This design was run with modified .lib files in place of the original ASAP7 PDK's. Gate delays, capacitances and power were changed (see the excerpt below), so these are not the results of the original ASAP7. The PDK's .lef, .gds and wire RC files are unchanged.

$ cat src/rtl/hazard_unit.sv
`default_nettype none
// ============================================================================
// Module   : hazard_unit
// Purpose  : Central pipeline hazard controller. Generates the stall/flush
//            pair for every pipeline register (pc, i2d, d2e, e2m, m2w) by
//            resolving, in fixed priority order: d-cache miss, branch
//            mispredict, post-redirect recovery, load-use and i-cache miss.
//            A two-state recovery FSM blanks the fetch slot for
//            REDIRECT_CYCLES useful fetch cycles after a mispredict while
//            the synchronous i-cache refetches from the redirected PC.
//            Per-cause saturating counters record which cause won each cycle.
// Ports    :
//   clk, rst_n                 clock, synchronous active-low reset
//   ic_miss                    fetch output not valid this cycle
//   dc_miss                    MEM-stage d-cache access cannot complete
//   ex_mispredict              EX branch resolved against its prediction
//   ex_valid/ex_is_load/ex_rw_addr           EX instruction info
//   dec_valid/dec_uses_rs/dec_uses_rt/
//   dec_rs_addr/dec_rt_addr                  decode operand info
//   clr_cnt                    synchronous clear of all counters
//   pc_stall, *_stall, *_flush per-register pipeline controls
//   cnt_dc/cnt_ic/cnt_lu/cnt_mp cycles won by each hazard cause
// Revision : 1.0 - initial release
// ============================================================================
module hazard_unit #(
  parameter int REDIRECT_CYCLES = 1,
  parameter int CNT_W           = 32
) (
  input  logic             clk,
  input  logic             rst_n,
  input  logic             ic_miss,
  input  logic             dc_miss,
  input  logic             ex_mispredict,
  input  logic             ex_valid,
  input  logic             ex_is_load,
  input  logic [4:0]       ex_rw_addr,
  input  logic             dec_valid,
  input  logic             dec_uses_rs,
  input  logic             dec_uses_rt,
  input  logic [4:0]       dec_rs_addr,
  input  logic [4:0]       dec_rt_addr,
  input  logic             clr_cnt,
  output logic             pc_stall,
  output logic             i2d_stall,
  output logic             i2d_flush,
  output logic             d2e_stall,
  output logic             d2e_flush,
  output logic             e2m_stall,
  output logic             e2m_flush,
  output logic             m2w_stall,
  output logic             m2w_flush,
  output logic [CNT_W-1:0] cnt_dc,
  output logic [CNT_W-1:0] cnt_ic,
  output logic [CNT_W-1:0] cnt_lu,
  output logic [CNT_W-1:0] cnt_mp
);

  // --------------------------------------------------------------------------
  // Constants
  // --------------------------------------------------------------------------
  localparam logic [0:0] IDLE    = 1'b0;
  localparam logic [0:0] RECOVER = 1'b1;

  localparam logic [3:0] c_redirect   = 4'(REDIRECT_CYCLES);
  localparam logic       c_has_redir  = (REDIRECT_CYCLES != 0);

  // --------------------------------------------------------------------------
  // State
  // --------------------------------------------------------------------------
  logic [0:0]       state_q, state_d;
  logic [3:0]       rcnt_q,  rcnt_d;
  logic [CNT_W-1:0] cnt_dc_q, cnt_ic_q, cnt_lu_q, cnt_mp_q;

  // --------------------------------------------------------------------------
  // Hazard detection
  // --------------------------------------------------------------------------
  logic w_rs_hit;
  logic w_rt_hit;
  logic w_load_use;

  // Register 0 is hard-wired zero, so a load targeting it never creates a
  // true dependency.
  assign w_rs_hit   = dec_uses_rs & (dec_rs_addr == ex_rw_addr);
  assign w_rt_hit   = dec_uses_rt & (dec_rt_addr == ex_rw_addr);
  assign w_load_use = ex_valid & ex_is_load & (ex_rw_addr != 5'd0) &
                      dec_valid & (w_rs_hit | w_rt_hit);

  // One-hot "who won this cycle" decode, in strict priority order.
  logic w_win_dc;
  logic w_win_mp;
  logic w_win_rec;
  logic w_win_lu;
  logic w_win_ic;

  assign w_win_dc  = dc_miss;
  assign w_win_mp  = ~dc_miss & ex_mispredict;
  assign w_win_rec = ~dc_miss & ~ex_mispredict & (state_q == RECOVER);
  assign w_win_lu  = ~dc_miss & ~ex_mispredict & (state_q != RECOVER) &
                     w_load_use;
  assign w_win_ic  = ~dc_miss & ~ex_mispredict & (state_q != RECOVER) &
                     ~w_load_use & ic_miss;

  // --------------------------------------------------------------------------
  // Stall / flush generation
  // --------------------------------------------------------------------------
  // While reset is held every pipeline register is flushed and nothing is
  // stalled, so the pipe drains to bubbles regardless of the other inputs.
  always_comb begin
    pc_stall  = 1'b0;
    i2d_stall = 1'b0;
    i2d_flush = 1'b0;
    d2e_stall = 1'b0;
    d2e_flush = 1'b0;
    e2m_stall = 1'b0;
    e2m_flush = 1'b0;
    m2w_stall = 1'b0;
    m2w_flush = 1'b0;

    if (!rst_n) begin
      i2d_flush = 1'b1;
      d2e_flush = 1'b1;
      e2m_flush = 1'b1;
      m2w_flush = 1'b1;
    end else if (w_win_dc) begin
      // Freeze everything up to MEM; inject a bubble into WB.
      pc_stall  = 1'b1;
      i2d_stall = 1'b1;
      d2e_stall = 1'b1;
      e2m_stall = 1'b1;
      m2w_flush = 1'b1;
    end else if (w_win_mp) begin
      // Kill the two wrong-path instructions younger than the branch; PC
      // is free to take the redirect.
      i2d_flush = 1'b1;
      d2e_flush = 1'b1;
    end else if (w_win_rec) begin
      // Fetch output is still stale from the wrong path: discard it, and
      // hold PC while the refetch itself misses.
      i2d_flush = 1'b1;
      pc_stall  = ic_miss;
    end else if (w_win_lu) begin
      // Hold the consumer in decode and send a bubble into EX.
      pc_stall  = 1'b1;
      i2d_stall = 1'b1;
      d2e_flush = 1'b1;
    end else if (w_win_ic) begin
      pc_stall  = 1'b1;
      i2d_flush = 1'b1;
    end
  end

  // --------------------------------------------------------------------------
  // Recovery FSM
  // --------------------------------------------------------------------------
  // rcnt counts useful (non-missing) fetch cycles still to be discarded.
  // A d-cache miss freezes the FSM because EX (and the branch in it) is held
  // and will be re-evaluated once the miss clears.
  always_comb begin
    state_d = state_q;
    rcnt_d  = rcnt_q;

    if (dc_miss) begin
      state_d = state_q;
      rcnt_d  = rcnt_q;
    end else if (ex_mispredict) begin
      // Also covers a mispredict arriving during RECOVER: reload.
      if (c_has_redir) begin
        state_d = RECOVER;
        rcnt_d  = c_redirect;
      end else begin
        state_d = IDLE;
        rcnt_d  = 4'd0;
      end
    end else if (state_q == RECOVER) begin
      if (!ic_miss) begin
        rcnt_d = rcnt_q - 4'd1;
        if (rcnt_q <= 4'd1) begin
          state_d = IDLE;
          rcnt_d  = 4'd0;
        end
      end
    end
  end

  always_ff @(posedge clk) begin
    if (!rst_n) begin
      state_q <= IDLE;
      rcnt_q  <= 4'd0;
    end else begin
      state_q <= state_d;
      rcnt_q  <= rcnt_d;
    end
  end

  // --------------------------------------------------------------------------
  // Performance counters
  // --------------------------------------------------------------------------
  // Cycles spent in RECOVER waiting on the i-cache are charged to the
  // i-cache, since the fetch slot would be idle for that reason anyway.
  logic w_inc_dc;
  logic w_inc_mp;
  logic w_inc_lu;
  logic w_inc_ic;

  assign w_inc_dc = w_win_dc;
  assign w_inc_mp = w_win_mp;
  assign w_inc_lu = w_win_lu;
  assign w_inc_ic = w_win_ic | (w_win_rec & ic_miss);

  logic [CNT_W-1:0] cnt_dc_d, cnt_ic_d, cnt_lu_d, cnt_mp_d;

  // Saturating increment; clear dominates.
  function automatic logic [CNT_W-1:0] f_cnt_next(
    input logic [CNT_W-1:0] cur,
    input logic             inc,
    input logic             clr
  );
    if (clr) begin
      return '0;
    end else if (inc && !(&cur)) begin
      return cur + {{(CNT_W-1){1'b0}}, 1'b1};
    end else begin
      return cur;
    end
  endfunction

  always_comb begin
    cnt_dc_d = f_cnt_next(cnt_dc_q, w_inc_dc, clr_cnt);
    cnt_ic_d = f_cnt_next(cnt_ic_q, w_inc_ic, clr_cnt);
    cnt_lu_d = f_cnt_next(cnt_lu_q, w_inc_lu, clr_cnt);
    cnt_mp_d = f_cnt_next(cnt_mp_q, w_inc_mp, clr_cnt);
  end

  always_ff @(posedge clk) begin
    if (!rst_n) begin
      cnt_dc_q <= '0;
      cnt_ic_q <= '0;
      cnt_lu_q <= '0;
      cnt_mp_q <= '0;
    end else begin
      cnt_dc_q <= cnt_dc_d;
      cnt_ic_q <= cnt_ic_d;
      cnt_lu_q <= cnt_lu_d;
      cnt_mp_q <= cnt_mp_d;
    end
  end

  assign cnt_dc = cnt_dc_q;
  assign cnt_ic = cnt_ic_q;
  assign cnt_lu = cnt_lu_q;
  assign cnt_mp = cnt_mp_q;

endmodule
`default_nettype wire

$ cat config.mk
export PLATFORM = asap7
export DESIGN_NAME = hazard_unit
export DESIGN_NICKNAME = d
export VERILOG_FILES = /design/src/rtl/hazard_unit.sv
export SDC_FILE = /design/constraint.sdc
export NUM_CORES = 1
export LEC_CHECK = 0
export ABC_AREA = 0
export BC_NLDM_LIB_FILES = /design/modified/asap7sc7p5t_AO_RVT_FF_nldm_211120.lib /design/modified/asap7sc7p5t_INVBUF_RVT_FF_nldm_220122.lib /design/modified/asap7sc7p5t_OA_RVT_FF_nldm_211120.lib /design/modified/asap7sc7p5t_SIMPLE_RVT_FF_nldm_211120.lib /design/modified/asap7sc7p5t_SEQ_RVT_FF_nldm_220123.lib
export BUFFER_PORTS_ARGS = -buffer_cell BUFx4_ASAP7_75t_R
export CAP_MARGIN = 10
export CORE_ASPECT_RATIO = 1.5
export CORE_MARGIN = 1
export CORE_UTILIZATION = 50
export CORNER = BC
export DETAILED_ROUTE_END_ITERATION = 12
export GPL_TIMING_DRIVEN = 1
export PLACE_DENSITY = 0.73
export RECOVER_POWER = 100
export SETUP_SLACK_MARGIN = 10.0
export SYNTH_ARGS = -nofsm -noshare
export SYNTH_HDL_FRONTEND = slang
export SYNTH_SLANG_ARGS = --single-unit
$ cat constraint.sdc
# times in ps, capacitances in fF
create_clock -name clk -period 290 [get_ports clk]
set_input_delay 29 -clock clk [delete_from_list [all_inputs] [get_ports clk]]
set_output_delay 29 -clock clk [all_outputs]
set_load 0.5 [all_outputs]
$ cat asap7_excerpts/config.mk
# Some lines of asap7/config.mk
# The design's config.mk overrides what is set with ?=.
export DONT_USE_CELLS          = *x1p*_ASAP7* *xp*_ASAP7*
export DONT_USE_CELLS          += SDF* ICG*
export IO_PLACER_H             ?= M4
export IO_PLACER_V             ?= M5
export MIN_ROUTING_LAYER       ?= M2
export MIN_CLK_ROUTING_LAYER   ?= M4
export MAX_ROUTING_LAYER       ?= M7
$ cat asap7_excerpts/tech.lef
# Some lines of asap7/lef/asap7_tech_1x_201209.lef
LAYER M2
  TYPE ROUTING ;
  DIRECTION HORIZONTAL ;
  WIDTH 0.018 ;
  PITCH 0.045 0.036 ;
END M2
LAYER M3
  TYPE ROUTING ;
  DIRECTION VERTICAL ;
  PITCH 0.036 ;
  WIDTH 0.018 ;
END M3
LAYER M4
  TYPE ROUTING ;
  DIRECTION HORIZONTAL ;
  PITCH 0.048 ;
  WIDTH 0.024 ;
END M4
LAYER M5
  TYPE ROUTING ;
  DIRECTION VERTICAL ;
  PITCH 0.048 ;
  WIDTH 0.024 ;
END M5
LAYER M6
  TYPE ROUTING ;
  DIRECTION HORIZONTAL ;
  PITCH 0.064 ;
  WIDTH 0.032 ;
END M6
LAYER M7
  TYPE ROUTING ;
  DIRECTION VERTICAL ;
  PITCH 0.064 ;
  WIDTH 0.032 ;
  TYPE ROUTING ;
  DIRECTION VERTICAL ;
END M7
# Some lines of asap7/lef/asap7sc7p5t_28_R_1x_220121a.lef
SITE asap7sc7p5t
  CLASS CORE ;
  SIZE 0.054 BY 0.270 ;
END asap7sc7p5t
$ cat asap7_excerpts/setRC.tcl
# Some lines of asap7/setRC.tcl
# kohm/um and fF/um, for estimates until the routed wires are extracted.
set_layer_rc -layer M2 -resistance 4.62311E-02 -capacitance 1.84542E-01
set_layer_rc -layer M3 -resistance 3.63251E-02 -capacitance 1.53955E-01
set_layer_rc -layer M4 -resistance 2.03083E-02 -capacitance 1.89434E-01
set_layer_rc -layer M5 -resistance 1.93005E-02 -capacitance 1.71593E-01
set_layer_rc -layer M6 -resistance 1.18619E-02 -capacitance 1.76146E-01
set_layer_rc -layer M7 -resistance 1.25311E-02 -capacitance 1.47030E-01
set_wire_rc -signal -resistance 3.23151E-02 -capacitance 1.73323E-01
set_wire_rc -clock -resistance 5.13971E-02 -capacitance 1.44549E-01
$ cat asap7_excerpts/modified/cells.lib
/* modified .lib (not the original values) */
/* Excerpt of the modified library that the flow read. Cells: for some kinds of gate, the type with
   the most instances after synthesis (run 1). It also covers part of the worst setup path after
   layout (run 1). Some of that path's arcs have their delay table, with only the index points near
   the path's slews and loads. Of an arc's conditions, only those that set its delay on the path are
   kept. Further tables are examples, with their first few index points only. Units and nominal
   conditions, the same in each file, are given once. Other cells, attributes and tables are
   omitted. */
/* /design/modified/asap7sc7p5t_AO_RVT_FF_nldm_211120.lib (modified) */
library (asap7sc7p5t_AO_RVT_FF_nldm_211120) {
  delay_model : table_lookup;
  capacitive_load_unit (1,ff);
  leakage_power_unit : "1pW";
  time_unit : "1ps";
  voltage_unit : "1V";
  nom_voltage : 0.77;
  lu_table_template (delay_template_7x7_x1) {
    variable_1 : input_net_transition;
    variable_2 : total_output_net_capacitance;
  }
  cell (AO21x1_ASAP7_75t_R) {
    area : 0.08748;
    leakage_power () {
      value : 109.08;
    }
    pin (Y) {
      direction : output;
      function : "(A1 * A2) + (B)";
      max_capacitance : 46.08;
    }
    pin (A1) {
      direction : input;
      capacitance : 0.700609;
      rise_capacitance : 0.700609;
      fall_capacitance : 0.691105;
    }
    pin (A2) {
      direction : input;
      capacitance : 0.716615;
      rise_capacitance : 0.716615;
      fall_capacitance : 0.716421;
    }
    pin (B) {
      direction : input;
      capacitance : 0.716943;
      rise_capacitance : 0.708304;
      fall_capacitance : 0.716943;
    }
  }
  cell (AOI211x1_ASAP7_75t_R) {
    area : 0.17496;
    pin (Y) {
      direction : output;
      function : "(!A1 * !B * !C) + (!A2 * !B * !C)";
      max_capacitance : 46.08;
      timing () {
        related_pin : "C";
        timing_sense : negative_unate;
        timing_type : combinational;
        when : "(!A1 * A2 * !B)";
        cell_fall (delay_template_7x7_x1) {
          index_1 ("10, 20, 40");
          index_2 ("0.72, 1.44, 2.88");
          values ( \
            "4.99249, 6.28819, 8.63484", \
            "6.29442, 7.99095, 10.7741", \
            "7.99408, 10.2523, 13.9161" \
          );
        }
      }
    }
    pin (A1) {
      direction : input;
      capacitance : 1.03482;
      rise_capacitance : 1.02502;
      fall_capacitance : 1.03482;
    }
    pin (A2) {
      direction : input;
      capacitance : 1.12661;
      rise_capacitance : 1.10874;
      fall_capacitance : 1.12661;
    }
    pin (B) {
      direction : input;
      capacitance : 1.10183;
      rise_capacitance : 1.0834;
      fall_capacitance : 1.10183;
    }
    pin (C) {
      direction : input;
      capacitance : 1.19744;
      rise_capacitance : 1.19744;
      fall_capacitance : 1.19557;
    }
  }
}
/* /design/modified/asap7sc7p5t_INVBUF_RVT_FF_nldm_220122.lib (modified) */
library (asap7sc7p5t_INVBUF_RVT_FF_nldm_211120) {
  lu_table_template (delay_template_7x7_x1) {
    variable_1 : input_net_transition;
    variable_2 : total_output_net_capacitance;
  }
  power_lut_template (power_template_7x7_x1) {
    variable_1 : input_transition_time;
    variable_2 : total_output_net_capacitance;
  }
  cell (BUFx2_ASAP7_75t_R) {
    area : 0.0729;
    leakage_power () {
      value : 179.176;
    }
    pin (Y) {
      direction : output;
      function : "A";
      max_capacitance : 92.16;
      timing () {
        related_pin : "A";
        timing_sense : positive_unate;
        timing_type : combinational;
        cell_fall (delay_template_7x7_x1) {
          index_1 ("10, 20");
          index_2 ("23.04, 46.08, 92.16");
          values ( \
            "44.7604, 73.6775, 131.447", \
            "48.0948, 77.031, 134.807" \
          );
        }
      }
    }
    pin (A) {
      direction : input;
      capacitance : 0.588583;
      rise_capacitance : 0.588583;
      fall_capacitance : 0.58824;
    }
  }
  cell (INVx1_ASAP7_75t_R) {
    area : 0.04374;
    leakage_power () {
      value : 75.0173;
    }
    pin (Y) {
      direction : output;
      function : "!A";
      max_capacitance : 46.08;
      timing () {
        related_pin : "A";
        timing_sense : negative_unate;
        timing_type : combinational;
        cell_rise (delay_template_7x7_x1) {
          index_1 ("5, 10");
          index_2 ("0.72, 1.44, 2.88");
          values ( \
            "5.86879, 8.10032, 12.47", \
            "7.5389, 10.0005, 14.3505" \
          );
        }
      }
      internal_power () {
        related_pin : "A";
        rise_power (power_template_7x7_x1) {
          index_1 ("5, 10, 20");
          index_2 ("0.72, 1.44");
          values ( \
            "0.0936684, 0.0964698", \
            "0.0901866, 0.0918726", \
            "0.0914028, 0.0920616" \
          );
        }
      }
    }
    pin (A) {
      direction : input;
      capacitance : 0.635856;
      rise_capacitance : 0.635821;
      fall_capacitance : 0.635856;
    }
  }
}
/* /design/modified/asap7sc7p5t_OA_RVT_FF_nldm_211120.lib (modified) */
library (asap7sc7p5t_OA_RVT_FF_nldm_211120) {
  lu_table_template (delay_template_7x7_x1) {
    variable_1 : input_net_transition;
    variable_2 : total_output_net_capacitance;
  }
  cell (OA211x2_ASAP7_75t_R) {
    area : 0.11664;
    leakage_power () {
      value : 163.706;
    }
    pin (Y) {
      direction : output;
      function : "(A1 * B * C) + (A2 * B * C)";
      max_capacitance : 92.16;
      timing () {
        related_pin : "A1";
        timing_sense : positive_unate;
        timing_type : combinational;
        cell_rise (delay_template_7x7_x1) {
          index_1 ("5, 10, 20");
          index_2 ("1.44, 2.88");
          values ( \
            "14.3257, 16.4602", \
            "15.3762, 17.4399", \
            "17.399, 19.5128" \
          );
        }
      }
    }
    pin (A1) {
      direction : input;
      capacitance : 0.541166;
      rise_capacitance : 0.536639;
      fall_capacitance : 0.541166;
    }
    pin (A2) {
      direction : input;
      capacitance : 0.570419;
      rise_capacitance : 0.570067;
      fall_capacitance : 0.570419;
    }
    pin (B) {
      direction : input;
      capacitance : 0.437017;
      rise_capacitance : 0.437017;
      fall_capacitance : 0.430291;
    }
    pin (C) {
      direction : input;
      capacitance : 0.447261;
      rise_capacitance : 0.447261;
      fall_capacitance : 0.439142;
    }
  }
}
/* /design/modified/asap7sc7p5t_SIMPLE_RVT_FF_nldm_211120.lib (modified) */
library (asap7sc7p5t_SIMPLE_RVT_FF_nldm_250407) {
  lu_table_template (delay_template_7x7) {
    variable_1 : input_net_transition;
    variable_2 : total_output_net_capacitance;
  }
  power_lut_template (power_template_7x7) {
    variable_1 : input_transition_time;
    variable_2 : total_output_net_capacitance;
  }
  cell (AND3x1_ASAP7_75t_R) {
    area : 0.08748;
    cell_leakage_power : 92.8545;
    leakage_power () {
      value : 92.8545;
    }
    pin (Y) {
      direction : output;
      function : "(A * B * C)";
      max_capacitance : 46.08;
      timing () {
        related_pin : "B";
        timing_sense : positive_unate;
        timing_type : combinational;
        cell_rise (delay_template_7x7) {
          index_1 ("10, 20, 40");
          index_2 ("0.72, 1.44, 2.88");
          values ( \
            "13.1118, 15.0335, 18.329", \
            "14.4887, 16.4211, 19.7232", \
            "16.4868, 18.4714, 21.849" \
          );
        }
      }
      internal_power () {
        related_pin : "C";
        rise_power (power_template_7x7) {
          index_1 ("5, 10, 20");
          index_2 ("0.72, 1.44");
          values ( \
            "0.336776, 0.345922", \
            "0.326846, 0.335893", \
            "0.317632, 0.323551" \
          );
        }
      }
    }
    pin (A) {
      direction : input;
      capacitance : 0.555324;
      rise_capacitance : 0.554559;
      fall_capacitance : 0.555324;
    }
    pin (B) {
      direction : input;
      capacitance : 0.52058;
      rise_capacitance : 0.52058;
      fall_capacitance : 0.511085;
    }
    pin (C) {
      direction : input;
      capacitance : 0.548604;
      rise_capacitance : 0.548604;
      fall_capacitance : 0.538456;
    }
  }
  cell (NAND2x1_ASAP7_75t_R) {
    area : 0.08748;
    cell_leakage_power : 124.139;
    leakage_power () {
      value : 124.139;
    }
    pin (Y) {
      direction : output;
      function : "(!A) + (!B)";
      max_capacitance : 46.08;
      timing () {
        related_pin : "A";
        timing_sense : negative_unate;
        timing_type : combinational;
        cell_rise (delay_template_7x7) {
          index_1 ("80, 160");
          index_2 ("0.72, 1.44");
          values ( \
            "26.7, 31.4673", \
            "37.672, 43.999" \
          );
        }
      }
    }
    pin (A) {
      direction : input;
      capacitance : 1.18688;
      rise_capacitance : 1.18688;
      fall_capacitance : 1.14984;
    }
    pin (B) {
      direction : input;
      capacitance : 1.1886;
      rise_capacitance : 1.18683;
      fall_capacitance : 1.1886;
    }
  }
  cell (NOR2x1_ASAP7_75t_R) {
    area : 0.08748;
    cell_leakage_power : 91.2871;
    leakage_power () {
      value : 91.2871;
    }
    pin (Y) {
      direction : output;
      function : "(!A * !B)";
      max_capacitance : 46.08;
      timing () {
        related_pin : "A";
        timing_sense : negative_unate;
        timing_type : combinational;
        cell_rise (delay_template_7x7) {
          index_1 ("20, 40, 80, 160");
          index_2 ("1.44, 2.88");
          values ( \
            "11.7966, 15.8874", \
            "14.4196, 19.3138", \
            "17.8109, 24.0334", \
            "21.878, 30.1715" \
          );
        }
      }
    }
    pin (A) {
      direction : input;
      capacitance : 1.26375;
      rise_capacitance : 1.22119;
      fall_capacitance : 1.26375;
    }
    pin (B) {
      direction : input;
      capacitance : 1.28086;
      rise_capacitance : 1.28086;
      fall_capacitance : 1.27859;
    }
  }
  cell (OR3x1_ASAP7_75t_R) {
    area : 0.08748;
    cell_leakage_power : 179.833;
    leakage_power () {
      value : 179.833;
    }
    pin (Y) {
      direction : output;
      function : "(A) + (B) + (C)";
      max_capacitance : 46.08;
    }
    pin (A) {
      direction : input;
      capacitance : 0.705991;
      rise_capacitance : 0.705991;
      fall_capacitance : 0.704664;
    }
    pin (B) {
      direction : input;
      capacitance : 0.662242;
      rise_capacitance : 0.649577;
      fall_capacitance : 0.662242;
    }
    pin (C) {
      direction : input;
      capacitance : 0.697969;
      rise_capacitance : 0.683816;
      fall_capacitance : 0.697969;
    }
  }
  cell (OR5x1_ASAP7_75t_R) {
    area : 0.11664;
    pin (Y) {
      direction : output;
      function : "(A) + (B) + (C) + (D) + (E)";
      max_capacitance : 46.08;
      timing () {
        related_pin : "A";
        timing_sense : positive_unate;
        timing_type : combinational;
        cell_fall (delay_template_7x7) {
          index_1 ("20, 40");
          index_2 ("2.88, 5.76, 11.52");
          values ( \
            "37.0172, 45.6032, 60.4685", \
            "42.1402, 50.7214, 65.6471" \
          );
        }
      }
    }
    pin (A) {
      direction : input;
      capacitance : 0.612727;
      rise_capacitance : 0.612727;
      fall_capacitance : 0.610671;
    }
    pin (B) {
      direction : input;
      capacitance : 0.564276;
      rise_capacitance : 0.551971;
      fall_capacitance : 0.564276;
    }
    pin (C) {
      direction : input;
      capacitance : 0.562112;
      rise_capacitance : 0.549209;
      fall_capacitance : 0.562112;
    }
    pin (D) {
      direction : input;
      capacitance : 0.56255;
      rise_capacitance : 0.548645;
      fall_capacitance : 0.56255;
    }
    pin (E) {
      direction : input;
      capacitance : 0.606581;
      rise_capacitance : 0.59179;
      fall_capacitance : 0.606581;
    }
  }
  cell (TIELOx1_ASAP7_75t_R) {
    area : 0.04374;
    cell_leakage_power : 2.64521;
    leakage_power () {
      value : 2.64521;
    }
    pin (L) {
      direction : output;
      function : "0";
    }
  }
  cell (XNOR2x2_ASAP7_75t_R) {
    area : 0.16038;
    cell_leakage_power : 316.448;
    leakage_power () {
      value : 316.448;
    }
    pin (Y) {
      direction : output;
      function : "(A * B) + (!A * !B)";
      max_capacitance : 92.16;
      timing () {
        related_pin : "A";
        timing_sense : non_unate;
        timing_type : combinational;
        cell_rise (delay_template_7x7) {
          index_1 ("5, 10");
          index_2 ("1.44, 2.88, 5.76");
          values ( \
            "21.5647, 23.9228, 28.1564", \
            "22.7663, 25.13, 29.3594" \
          );
        }
      }
    }
    pin (A) {
      direction : input;
      capacitance : 1.158;
      rise_capacitance : 1.15114;
      fall_capacitance : 1.158;
    }
    pin (B) {
      direction : input;
      capacitance : 1.08534;
      rise_capacitance : 1.08534;
      fall_capacitance : 0.982492;
    }
  }
}
/* /design/modified/asap7sc7p5t_SEQ_RVT_FF_nldm_220123.lib (modified) */
library (asap7sc7p5t_SEQ_RVT_FF_nldm_220123) {
  lu_table_template (delay_template_7x7) {
    variable_1 : input_net_transition;
    variable_2 : total_output_net_capacitance;
  }
  power_lut_template (passive_power_template_7x1) {
    variable_1 : input_transition_time;
  }
  cell (DFFHQNx1_ASAP7_75t_R) {
    area : 0.2916;
    leakage_power () {
      value : 299.889;
    }
    pin (QN) {
      direction : output;
      function : "IQN";
      max_capacitance : 46.08;
      timing () {
        related_pin : "CLK";
        timing_sense : non_unate;
        timing_type : rising_edge;
        cell_fall (delay_template_7x7) {
          index_1 ("5, 10, 20");
          index_2 ("1.44, 2.88, 5.76");
          values ( \
            "22.5471, 26.1863, 31.7681", \
            "23.5098, 27.1499, 32.731", \
            "25.2209, 28.8571, 34.4401" \
          );
        }
      }
    }
    pin (CLK) {
      direction : input;
      capacitance : 0.433268;
      rise_capacitance : 0.429483;
      fall_capacitance : 0.433268;
      internal_power () {
        when : "(!D * !QN)";
        fall_power (passive_power_template_7x1) {
          index_1 ("5, 10, 20");
          values ( \
            "0.678842, 0.673363, 0.668486" \
          );
        }
      }
    }
    pin (D) {
      direction : input;
      capacitance : 0.51572;
      rise_capacitance : 0.51572;
      fall_capacitance : 0.513982;
    }
    ff (IQN,IQNN) {
      clocked_on : "CLK";
      next_state : "!D";
    }
  }
}
(results with the modified .lib)
# After elaboration in Yosys (flattened, before gate mapping)
# Cells that the tools add are included.
[op_classes]
addsub = 5
n_lt_le_gt_ge = 1
n_eq_ne = 3
mux = 31
bitwise = 21
n_reduce_logical = 16
[op_table]
columns = ["operator", "count"]
rows = [
  ["$add 32x1->32 const B", 4],
  ["$reduce_and 32->1", 4],
  ["$mux 1", 27],
  ["$mux 4", 4],
  ["$and 1x1->1", 14],
  ["$eq 5x5->1", 2],
  ["$not 1->1", 5],
  ["$reduce_bool 5->1", 1],
  ["$le 4x1->1 const B", 1],
  ["$logic_and 1x1->1", 4],
  ["$logic_not 1->1", 4],
  ["$sub 4x1->4 const B", 1],
  ["$reduce_and 3->1", 1],
  ["$ne 2x1->1 const B", 1],
  ["$or 1x1->1", 2],
  ["$reduce_bool 2->1", 1],
  ["$reduce_or 2->1", 1],
]
[word_totals]
reg_bits = 133
input_bits = 26
output_inout_bits = 137
word_cells = 83

# Depth between registers and ports, before layout
# Gate-level depths: netlist (run 1).
[depth]
depth_word = 13
mapped_depth = 9
depth_no_buf = 6

# Least setup slack after synthesis (run 1)
# Ideal clock, no wire load.
[synth_path]
path_type = "register -> register"
start = "reg cnt_lu_q[0] (netlist: cnt_lu[0])"
end = "reg cnt_lu_q[8] (netlist: cnt_lu[8])"
setup_ps = 4.7
t_arrival_ps = 213.2
required_ps = 285.3
setup_slack_ps = 72.1
stages_incl_launch_ff = 9
path_buffers = 2
synth_period_minus_slack_ps = 217.9
cell_sequence = "DFFHQNx1 OR4x2 OR3x2 OR4x1 OA211x2 BUFx6f BUFx12f AO21x1 OA211x2"
[synth_between]
elab_chain_cells = 3
word_cells_on_any_way = 4
classes_between = "add/sub (1); reduce/logical (3)"
[synth_lines]
columns = ["item", "line_no", "rtl"]
rows = [
  ["start: declaration", "72", "logic [CNT_W-1:0] cnt_dc_q, cnt_ic_q, cnt_lu_q, cnt_mp_q;"],
  ["start signal: assignment", "243", "cnt_lu_q <= cnt_lu_d;"],
  ["branches (longest 3 deep; another with $add 32x1->32)", "-", ""],
]
# Several ways; the timed one is not identified.
# A chain may end at the register's enable or synchronous reset.

# Final worst setup path (run 1)
[layout_path]
start = "reg cnt_ic_q[0] (netlist: cnt_ic[0])"
end = "reg cnt_ic_q[24] (netlist: cnt_ic[24])"
[layout_between]
elab_chain_cells = 3
word_cells_on_any_way = 4
classes_between = "add/sub (1); reduce/logical (3)"
[layout_lines]
columns = ["item", "line_no", "rtl"]
rows = [
  ["start: declaration", "72", ""],
  ["start signal: assignment", "242", "cnt_ic_q <= cnt_ic_d;"],
  ["branches (longest 3 deep; another with $add 32x1->32)", "-", ""],
]
# Several ways; the timed one is not identified.

# The excerpt's cells in the synthesized netlist (run 1)
[synth_cell_usage]
columns = ["cell_type", "count", "area_um2"]
rows = [
  ["INVx1", 153, 6.692],
  ["DFFHQNx1", 133, 38.783],
  ["AND3x1", 71, 6.211],
  ["OR3x1", 55, 4.811],
  ["AO21x1", 38, 3.324],
  ["BUFx2", 36, 2.624],
  ["OA211x2", 32, 3.732],
  ["NAND2x1", 30, 2.624],
  ["XNOR2x2", 28, 4.491],
  ["NOR2x1", 26, 2.274],
  ["OR5x1", 23, 2.683],
  ["AOI211x1", 15, 2.624],
  ["TIELOx1", 1, 0.044],
  ["types not in the excerpt (23)", 220, 25.063],
  ["total", 861, 105.982],
]

# Slew, load and delay along the final worst setup path (run 1)
# Extracted parasitics: loads include the wires, and delays are computed at the effective capacitance, not at the whole load.
[layout_path_start]
path_type = "register -> register"
launch_clk_at_ps = 66.9
[layout_path_arcs]
columns = ["cell_type", "arc", "edge_in_out", "wire_delay_in_ps", "input_slew_ps", "fanout", "output_load_fF", "cell_delay_ps", "out_arrival_ps"]
rows = [
  ["DFFHQNx1", "CLK -> QN", "rise -> fall", 0.0, 11.4, 5, 4.95, 31.1, 98.1],
  ["OR5x1", "A -> Y", "fall -> fall", 0.3, 23.1, 7, 6.33, 47.5, 145.9],
  ["NOR2x1", "A -> Y", "fall -> rise", 0.8, 41.2, 4, 2.73, 18.8, 165.6],
  ["AND4x1", "A -> Y", "rise -> rise", 0.3, 23.7, 2, 2.82, 22.7, 188.5],
  ["AOI211x1", "C -> Y", "rise -> fall", 0.6, 17.5, 1, 0.60, 5.7, 194.8],
  ["BUFx2", "A -> Y", "fall -> fall", 0.0, 12.3, 31, 32.09, 52.7, 247.5],
  ["NAND2x1", "A -> Y", "fall -> rise", 10.9, 102.6, 1, 0.56, 28.7, 287.1],
  ["AND3x1", "B -> Y", "rise -> rise", 0.0, 28.6, 1, 0.83, 15.6, 302.8],
]
[layout_capture]
t_arrival_ps = 302.9
required_ps = 351.0
setup_slack_ps = 48.2

(results with the modified .lib)
==> summary.md, run 1 <==
- 55.7 ps — post-placement setup slack
- 44 — maximum number of pins on one net before global-route repair
- 0% — share of flip-flops with an asynchronous set or reset after synthesis
- 163 — io pins
- flop — kind of end point of the critical path
- 33.9% — ratio of cells with drive above 1 in the final layout
- 0 — setup bufs post-CTS
- 1150 — Post-Layout Cell Count
- 208 µm² — standard cell core area
- 65 — number of rows in the core area
- 161 — count of port buffers added during placement
- 275 µm² — overall die area
- 48.2 ps — post-layout worst setup margin
- 3230 µV — worst-case vdd ir drop
- 21.5% — Area Overhead vs Synth
- 0 — setup-violating endpoint count in the final report
- 4.24% — fraction of synthesized cell area in xor and xnor cells
- 0 — max-cap check violation count
- 3.51% — M4 usage in global routing
- 10.5% — total global-route track usage
- 36.6% — share of synthesized area occupied by flip-flops and latches
- 303 ps — arrival time at the worst endpoint
- 0 — Max Slew Vio Count
- false — unrepaired setup endpoints after global routing
- 7.13 — average vias per placed instance
- 4.41 ps — Post-Route Skew
- simple AND/OR/NAND/NOR gates — dominant combinational cell family by area after synthesis
- 887 — Synthesized Nets
- 242 ps — clock period minus worst slack
- 7875 — vias in the first global route
- 0 — overflow left after global routing
- 0 — total count of hold-check failures in the final report
- 4 — H-tree depth
- 119 ps — transition time at the pin with the least slew margin
- 106 µm² — Post-Synthesis Cell Area
- 8199 — total number of vias
- 9640 mW/mm² — power per cell area
- 351 ps — critical path data required time
- 11 ps — clock transition at the registers of the reported paths
- 17 — number of buffers created by CTS
- reg -> reg — worst setup path class
- DFFHQNx1_ASAP7_75t_R — dominant register cell in the synthesized netlist
- 133 — number of sinks driven by the clock tree
- complete, no violations — run status
- built — TritonCTS clock tree
- 861 — cells after synthesis
- 2 — buffer depth of the longest clock path
- in -> reg — path category of the worst min-delay check
- 68 ps — Clock Latency Late Sink
- 4130 MHz — maximum clock rate
- 4 — count of TritonRoute iterations in the first routing pass
- 134 — DRT iter0 DRCs
- 0 ps — total negative slack
- flop — type of origin of the critical path
- 1115 — placed instance count
- 51.1% — initial core utilization
- 0% — adder-cell share of the synthesized area
- M3 — busiest layer in global routing
- 36 — count of distinct cell types in the synthesized netlist
- 24.1% — M3 GRT Util
- 13.9 µm — chip width
- BUFx4_ASAP7_75t_R — root buffer cell
- 2.07 µm — wire length per cell after detailed routing
- 1 — Yosys warnings
- 19.8 µm — Die H
- 83.4% — portion of the clock cycle consumed by the worst path in the final layout
- 1840 µm — placed wire-length estimate after detailed placement
- 0 — diodes inserted
- 0 — Final ANT Viol Nets
- 0 — drt drc
- 2380 µm — Total Routed Length
- 0.564 — Final Wtd Congestion
- 1033 — final-stage net count
- 31 — critical path fanouts, max
- 0.123 µm² — mean post-synth cell area
- 3730 µm — wire length of the first global-routing pass
- 0.161 µW — static leakage
- 133 — Seq cells post-synth
- 62.8% — Worst slew margin
- 30.6% — simple-gate portion of the synthesized area
- 19.0% — synthesized-area fraction occupied by ao, oa, aoi and oai cells
- 19.5% — GR Layer Usage M2
==> worst max-delay path, cell delays in order (launching register included) <==
cell and delay, ps:
DFFHQNx1_ASAP7_75t_R 31, OR5x1_ASAP7_75t_R 48, NOR2x1_ASAP7_75t_R 19, AND4x1_ASAP7_75t_R 23, AOI211x1_ASAP7_75t_R 6, BUFx2_ASAP7_75t_R 53, NAND2x1_ASAP7_75t_R 29, AND3x1_ASAP7_75t_R 16
==> area by class of cell <==
cell class	count	area (µm²)
clock buffer	28	4.97
clock inverter	4	0.335
fill	1153	78.8
inverter	153	6.69
multi-input combinational	532	57.0
sequential	133	38.8
tap	130	3.79
tie	1	0.0437
timing repair buffer	169	17.2
==> what timing repair did <==
item | CTS | global route
hold endpoints to repair | 5 | 0
resized for setup | 0 | 0
hold buffers | 3 | 0
==> logic make-up (layout without fill, tap and decap cells) <==
family,Yosys count,after routing
DFF,133,133
other,1,1
buffers and inverters,195,354
and+or+nand+nor,342,342
AOI/OAI and AO/OA,162,162
xor gates and xnor gates,28,28
==> metrics by stage <==
stage	area [µm²]	hold WS (ps)	power (µW)	utilization, %
5_1_grt	129	1.89	1270	62.1
2_1_floorplan	106	23.0	718	-
3_5_place_dp	123	24.0	737	59.5
3_3_place_gp	123	23.9	736	59.5
4_1_cts	129	2.78	1250	62.1
6_report	129	4.74	1240	62.1
==> path summary, 6_finish.rpt <==
kind	from	cells past startpoint	slack, ps	endpoint
worst max-delay path	cnt_ic[0]$_SDFFE_PP0P_	7	48	cnt_ic[24]$_SDFFE_PP0P_
worst min register to register	cnt_dc[31]$_SDFFE_PP0P_	1	24	cnt_dc[31]$_SDFFE_PP0P_
worst min-delay path	ex_mispredict	4	5	rcnt_q[1]$_SDFFE_PN0P_
worst max register to register	cnt_ic[0]$_SDFFE_PP0P_	7	48	cnt_ic[24]$_SDFFE_PP0P_
==> layout by cell type, fill, tap and decap left out, drive strengths merged, types with 16 or more instances in the layout <==
cell,instances
OR4,49
AND2,34
NAND2,30
BUF,197
OA21,16
AO21,38
INV,157
OR3,57
OR2,25
OA211,32
NOR2,26
DFFHQN,133
AND3,71
XNOR2,28
OAI21,26
OR5,23
==> metal layers <==
layer | wire [µm] | share of wire [%]
M4 | 211 | 8.9
M5 | 110 | 4.6
M7 | 0 | 0
M6 | 0 | 0
M2 | 781 | 33
M3 | 1280 | 54
==> synthesized netlist by cell type (15+ instances only) <==
library cell / n / area [µm²]
INVx1_ASAP7_75t_R: 153 / 6.69
DFFHQNx1_ASAP7_75t_R: 133 / 38.8
AND3x1_ASAP7_75t_R: 71 / 6.21
OR3x1_ASAP7_75t_R: 55 / 4.81
OR4x1_ASAP7_75t_R: 48 / 4.90
AO21x1_ASAP7_75t_R: 38 / 3.32
BUFx2_ASAP7_75t_R: 36 / 2.62
AND2x2_ASAP7_75t_R: 34 / 2.97
OA211x2_ASAP7_75t_R: 32 / 3.73
NAND2x1_ASAP7_75t_R: 30 / 2.62
XNOR2x2_ASAP7_75t_R: 28 / 4.49
NOR2x1_ASAP7_75t_R: 26 / 2.27
OAI21x1_ASAP7_75t_R: 26 / 3.03
OR2x2_ASAP7_75t_R: 24 / 2.10
OR5x1_ASAP7_75t_R: 23 / 2.68
OA21x2_ASAP7_75t_R: 16 / 1.63
AOI211x1_ASAP7_75t_R: 15 / 2.62
AOI21x1_ASAP7_75t_R: 15 / 1.75
==> flip-flops by register name, indices dropped and copies added, names as in the netlist <==
register	count
cnt_lu	32
cnt_mp	32
cnt_ic	32
cnt_dc	32
state_q	1
rcnt_q	4
==> power breakdown <==
| group | leakage (µW) | total, µW | internal, µW | switching [µW] |
|---|---|---|---|---|
| sequential | 0.0437 | 649 | 646 | 2.64 |
| combinational | 0.108 | 67.5 | 26.3 | 41.1 |
| clock | 0.00999 | 526 | 267 | 259 |
| total | 0.161 | 1240 | 939 | 302 |
Power figures use the tool's default switching activity.
==> run 2: changes to the inputs <==
- clock period: 290 -> 240 ps (I/O delays scaled with it)
(results with the modified .lib)
==> run 2 against run 1 <==
Compared with the run above: final cell count grew 1.5%; flip-flop and latch count did not move; critical path depth decreased by 1; worst setup slack got worse by 28 ps; largest cell class unchanged; highest routed layer unchanged.
==> summary.md, run 2 (synthesis results as in run 1) <==
- complete, no violations — run status
- 0 ps — total negative slack, unchanged
- 23.3% — Area Overhead vs Synth
- 201 — DRT iter0 DRCs, +50%
- 1128 — placed instance count, +1.2%
- flop — kind of end point of the critical path
- false — unrepaired setup endpoints after global routing
- 301 ps — critical path data required time, -50 ps
- BUFx4_ASAP7_75t_R — root buffer cell
- 9.98 ps — worst hold-check slack, +5.23 ps
- 84.3 ps — transition time at the pin with the least slew margin, -34.9 ps
- 3 — count of TritonRoute iterations in the first routing pass, -1
- 0 — Final ANT Viol Nets, unchanged
- in -> reg — path category of the worst min-delay check
- 0.558 — Final Wtd Congestion, -1.0%
- 17 — number of buffers created by CTS, unchanged
- 65 — number of rows in the core area, unchanged
- 3720 µm — wire length of the first global-routing pass, -0.40%
- 161 — count of port buffers added during placement, unchanged
- reg -> reg — worst setup path class
- built — TritonCTS clock tree
- BUFx4_ASAP7_75t_R — most common cell after layout, fill and taps aside
- 281 ps — arrival time at the worst endpoint, -22 ps
- 68 ps — Clock Latency Late Sink, about the same
- 208 µm² — standard cell core area, unchanged
- 1126 — Filler Cell Count, -2.3%
- 1167 — Post-Layout Cell Count, +1.5%
- 62.9% — final core area utilization, +0.89 points
- 42 — maximum number of pins on one net before global-route repair, -4.5%
- 2.00 µm — wire length per cell after detailed routing, -3.3%
- 163 — io pins, unchanged
- flop — type of origin of the critical path
- 10.4% — total global-route track usage, -0.12 points
- 220 ps — clock period minus worst slack, -22.0 ps
- 13.9 µm — chip width, unchanged
- 73.7% — Worst slew margin, +11 points
- 0.166 µW — static leakage, +2.8%
- 4460 µV — worst-case vdd ir drop, +38%
- 35.1% — ratio of cells with drive above 1 in the final layout, +1.2 points
- 17 — critical path fanouts, max, -45%
- 0 — diodes inserted, unchanged
- 8306 — total number of vias, +1.3%
- 0 — setup-violating endpoint count in the final report, unchanged
- 275 µm² — overall die area, unchanged
- 1820 µm — placed wire-length estimate after detailed placement, -1.6%
- 11900 mW/mm² — power per cell area, +23%
- 44.2% — clock network power share, +1.9 points
- 0 — overflow left after global routing, unchanged
- 24.6% — Switching Share, +0.29 points
- BUFx4_ASAP7_75t_R, INVx1_ASAP7_75t_R, DFFHQNx1_ASAP7_75t_R — most frequent cells in the layout
- 0 — max-cap check violation count, unchanged
- 2 — buffer depth of the longest clock path, unchanged
- 57.0 µm² — area used by multi-input combinational logic, about the same
- 91.6% — portion of the clock cycle consumed by the worst path in the final layout, +8.2 points
- 50.4% — relative contribution of sequential cells to total power, -1.8 points
- 133 — number of sinks driven by the clock tree, unchanged
- 1050 — final-stage net count, +1.6%
- 3.83 ps — Post-Route Skew, -0.581 ps
- 7882 — vias in the first global route, +0.089%
- 12 ps — clock transition at the registers of the reported paths, about the same
- 4550 MHz — maximum clock rate, +10%
- 5.4% — combinational share of power, about the same
- 383 µW — power dissipated by switching net loads, +27%
- 2340 µm — Total Routed Length, -1.8%
- 0 — Max Slew Vio Count, unchanged
- 0 — total count of hold-check failures in the final report, unchanged
- 38.8 µm² — sequential cell area, unchanged
- 51.1% — initial core utilization, unchanged
- 1170 µW — P_int, +25%
- 0 — drt drc, unchanged
- 4 — H-tree depth, unchanged
- 19.8 µm — Die H, unchanged
- 7.12 — average vias per placed instance, -0.17%
-- run 2: changes by cell type in the layout (fill, tap and decap cells not counted), sizes merged --
cell / before / now
BUF: 197 / 212
INV: 157 / 159
-- run 2: worst paths after layout --
kind                                start                       to  slack [ps]  depth (start not counted)
setup / recovery   cnt_lu[1]$_SDFFE_PP0P_   cnt_lu[0]$_SDFFE_PP0P_          20                          6
hold / removal                    clr_cnt  cnt_lu[11]$_SDFFE_PP0P_          10                          5
setup reg to reg   cnt_lu[1]$_SDFFE_PP0P_   cnt_lu[0]$_SDFFE_PP0P_          20                          6
hold reg to reg   cnt_dc[31]$_SDFFE_PP0P_  cnt_dc[31]$_SDFFE_PP0P_          25                          1
-- run 2: critical path, stage by stage, from the launching register on --
cell                  delay [ps]
DFFHQNx1_ASAP7_75t_R          29
OR4x1_ASAP7_75t_R             44
OR3x1_ASAP7_75t_R             36
OR4x1_ASAP7_75t_R             31
OA211x2_ASAP7_75t_R           32
XNOR2x2_ASAP7_75t_R           27
AND2x2_ASAP7_75t_R            10
-- run 2: through the flow --
stage | setup slack (ps) | power, µW | cell area (µm²)
6_report | 20.2 | 1550 | 131
3_3_place_gp | 26.1 | 891 | 124
3_5_place_dp | 24.1 | 891 | 124
5_1_grt | 13.9 | 1590 | 131
4_1_cts | 12.7 | 1560 | 131
2_1_floorplan | 22.1 | 867 | 106
-- run 2: repair_timing --
action                     in CTS  in global routing
setup buffers                   0                  1
setup endpoints to repair       0                  1
hold endpoints to repair       10                  0
hold buffers                    6                  0
resized for setup               0                  1
-- run 2: metal layers --
layer	vias to the layer above	global-route usage (%)	wire length, µm
M5	0	3.41	104
M7	-	0	0
M1	3308	-	-
M2	4425	20.0	784
M4	115	3.99	220
M3	458	22.8	1230
M6	0	0	0
-- run 2: power by group through the flow --
| stage | combinational, µW | clock, µW | sequential (µW) |
|---|---|---|---|
| floorplan | 60.2 | 0 | 807 |
| global placement | 83.6 | 0 | 807 |
| detailed placement | 83.8 | 0 | 807 |
| CTS | 85.4 | 695 | 783 |
| global route | 88.5 | 722 | 782 |
| finish | 84.3 | 687 | 783 |
-- run 2: cell type report --
class | instances | share of cell area (%)
clock buffer | 26 | 4.11
clock inverter | 6 | 0.335
inverter | 153 | 5.12
multi-input combinational | 532 | 43.6
sequential | 133 | 29.7
tap | 130 | 2.90
tie | 1 | 0.0335
timing repair buffer | 186 | 14.2
==> run 3: changes to the inputs <==
- SETUP_SLACK_MARGIN: 10.0 -> 30.0
(results with the modified .lib)
==> run 3 against run 2 <==
Compared with the run above: critical path depth is 1 higher; die area stayed put; clock power is 9.8% lower; wire length is 2.9% higher; core utilization is 0.16 points higher; flip-flop and latch count stayed put; non-clock buffer count is 11 higher; cell area is 0.26% higher; global-route usage is 0.18 points higher; worst hold slack worse by 1.6 ps; final cell count is 1.0% higher; worst setup slack worse by 3.4 ps; critical path type unchanged; highest routed layer unchanged.
==> summary.md, run 3 (synthesis results as in run 1) <==
- complete, no violations — run status
- 2.04 µm — wire length per cell after detailed routing, +1.8%
- 208 µm — M4 WL post-DR, -5.5%
- 93.0% — portion of the clock cycle consumed by the worst path in the final layout, +1.4 points
- 0 — total count of hold-check failures in the final report, unchanged
- BUFx4_ASAP7_75t_R — most common cell after layout, fill and taps aside
- 0.562 — Final Wtd Congestion, +0.72%
- reg -> reg — worst setup path class
- 17 ps — internal reg-to-reg setup slack, -3 ps
- 287 ps — arrival time at the worst endpoint, +6 ps
- 223 ps — clock period minus worst slack, +3.44 ps
- 275 µm² — overall die area, unchanged
- built — TritonCTS clock tree
- 8.42 ps — worst hold-check slack, -1.55 ps
- 52 — maximum number of pins on one net before global-route repair, +24%
- flop — type of origin of the critical path
- 19.8 µm — Die H, unchanged
- 1280 µm — total M3 wirelength after detailed routing, +3.8%
- 4 — H-tree depth, unchanged
- cnt_lu[28]$_SDFFE_PP0P_ — Critical Path End
- 2 — buffer depth of the longest clock path, unchanged
- cnt_lu[0]$_SDFFE_PP0P_ — Worst Setup SP
- 23.6% — Area Overhead vs Synth
- true — unrepaired setup endpoints after global routing
- flop — kind of end point of the critical path
- 134 — DRT iter0 DRCs, -33%
- cnt_lu[0]$_SDFFE_PP0P_ — Worst R2R Start
- 12 ps — clock transition at the registers of the reported paths, about the same
- 36.1% — ratio of cells with drive above 1 in the final layout, +1.0 points
- in -> reg — path category of the worst min-delay check
- 1840 µm — placed wire-length estimate after detailed placement, +1.4%
- 69 ps — Clock Latency Late Sink, about the same
- 13.9 µm — chip width, unchanged
- 0 — Max Slew Vio Count, unchanged
- 51.1% — initial core utilization, unchanged
- 7 — critical path fanouts, max, -10
- 0 — setup-violating endpoint count in the final report, unchanged
- 16.7 ps — post-layout worst setup margin, -3.44 ps
- 4170 µV — worst-case vdd ir drop, -6.5%
- 1062 — final-stage net count, +1.1%
- 7.10 — average vias per placed instance, -0.28%
- 161 — count of port buffers added during placement, unchanged
- 11400 mW/mm² — power per cell area, -4.6%
- cnt_lu[28]$_SDFFE_PP0P_ — r2r endpoint
- 0 — drt drc, unchanged
- 0.168 µW — static leakage, +1.4%
- 0 ps — total negative slack, unchanged
- 4 — count of TritonRoute iterations in the first routing pass, +1
- 0 — diodes inserted, unchanged
- 0 — Final ANT Viol Nets, unchanged
- 67.1% — Worst slew margin, -6.5 points
- 304 ps — critical path data required time, +3 ps
- 4.03 ps — Post-Route Skew, +0.192 ps
- 7916 — vias in the first global route, +0.43%
- 21.7 ps — post-placement setup slack, -2.36 ps
- 4480 MHz — maximum clock rate, -1.5%
- 133 — number of sinks driven by the clock tree, unchanged
- 3780 µm — wire length of the first global-routing pass, +1.6%
- BUFx4_ASAP7_75t_R, INVx1_ASAP7_75t_R, DFFHQNx1_ASAP7_75t_R — most frequent cells in the layout
- 813 µm — M2 wire length, +3.7%
- 10.5% — total global-route track usage, +0.18 points
- 105 ps — transition time at the pin with the least slew margin, +21.0 ps
- BUFx4_ASAP7_75t_R — root buffer cell
- 2410 µm — Total Routed Length, +2.9%
- 65 — number of rows in the core area, unchanged
- 8368 — total number of vias, +0.75%
- 163 — io pins, unchanged
- 0 — overflow left after global routing, unchanged
- 7 — worst r2r path cells, +1
- 208 µm² — standard cell core area, unchanged
- 0 — max-cap check violation count, unchanged
- 17 — number of buffers created by CTS, unchanged
-- run 3: metrics by stage --
stage	std cells	total power (µW)	instance area, µm²	utilization, %
after CTS	1168	1500	130	62.7
final	1179	1490	131	63.1
after detailed placement	1126	891	124	59.9
after floorplan	861	867	106	-
after global placement	1126	891	124	59.9
after global routing	1179	1530	131	63.1
-- run 3: critical path, cell delays in order (launching register included) --
cell                  delay [ps]
DFFHQNx1_ASAP7_75t_R          31
OR4x2_ASAP7_75t_R             32
BUFx2_ASAP7_75t_R             23
NOR3x1_ASAP7_75t_R            24
NAND2x1_ASAP7_75t_R           29
OR5x1_ASAP7_75t_R             47
OA211x2_ASAP7_75t_R           20
AO21x1_ASAP7_75t_R            10
-- run 3: timing repair --
item                                    CTS  global route
pin swaps                                 4             8
endpoints found under the setup margin   10             9
gates resized for setup                   3             6
hold buffers                              5             0
endpoints found under the hold margin    10             0
setup buffers                             5            10
gates cloned                              0             1
-- run 3: where the power goes --
group / switching [µW] / internal, µW / leakage (µW)
sequential: 2.65 / 780 / 0.0438
combinational: 51.2 / 33.5 / 0.115
clock: 333 / 287 / 0.00941
total: 387 / 1100 / 0.168
-- run 3: worst min-delay path by stage --
stage	start	endpoint	depth (start not counted)
2_1_floorplan	cnt_dc[31]$_SDFFE_PP0P_	cnt_dc[31]$_SDFFE_PP0P_	1
3_3_place_gp	cnt_dc[31]$_SDFFE_PP0P_	cnt_dc[31]$_SDFFE_PP0P_	1
3_5_place_dp	cnt_dc[31]$_SDFFE_PP0P_	cnt_dc[31]$_SDFFE_PP0P_	1
4_1_cts	clr_cnt	cnt_lu[15]$_SDFFE_PP0P_	4
5_1_grt	clr_cnt	cnt_lu[15]$_SDFFE_PP0P_	4
6_report	clr_cnt	cnt_lu[28]$_SDFFE_PP0P_	4
-- run 3: layout make-up --
type / instances / area [µm²]
multi-input cells: 533 / 57.1
inverters: 153 / 6.69
repair buffers: 197 / 19.6
fillers: 1187 / 76.6
flip-flops and latches: 133 / 38.8
clock buffers: 22 / 4.20
well taps: 130 / 3.79
tie cells: 1 / 0.0437
clock inverters: 10 / 0.773
-- run 3: per-layer routing --
metal | GRT usage (%) | vias to the layer above | share of wire [%]
M4 | 3.56 | 107 | 8.6
M6 | 0 | 0 | 0
M7 | 0 | - | 0
M2 | 20.4 | 4451 | 34
M3 | 23.6 | 475 | 53
M5 | 3.50 | 0 | 4.5
M1 | - | 3335 | -
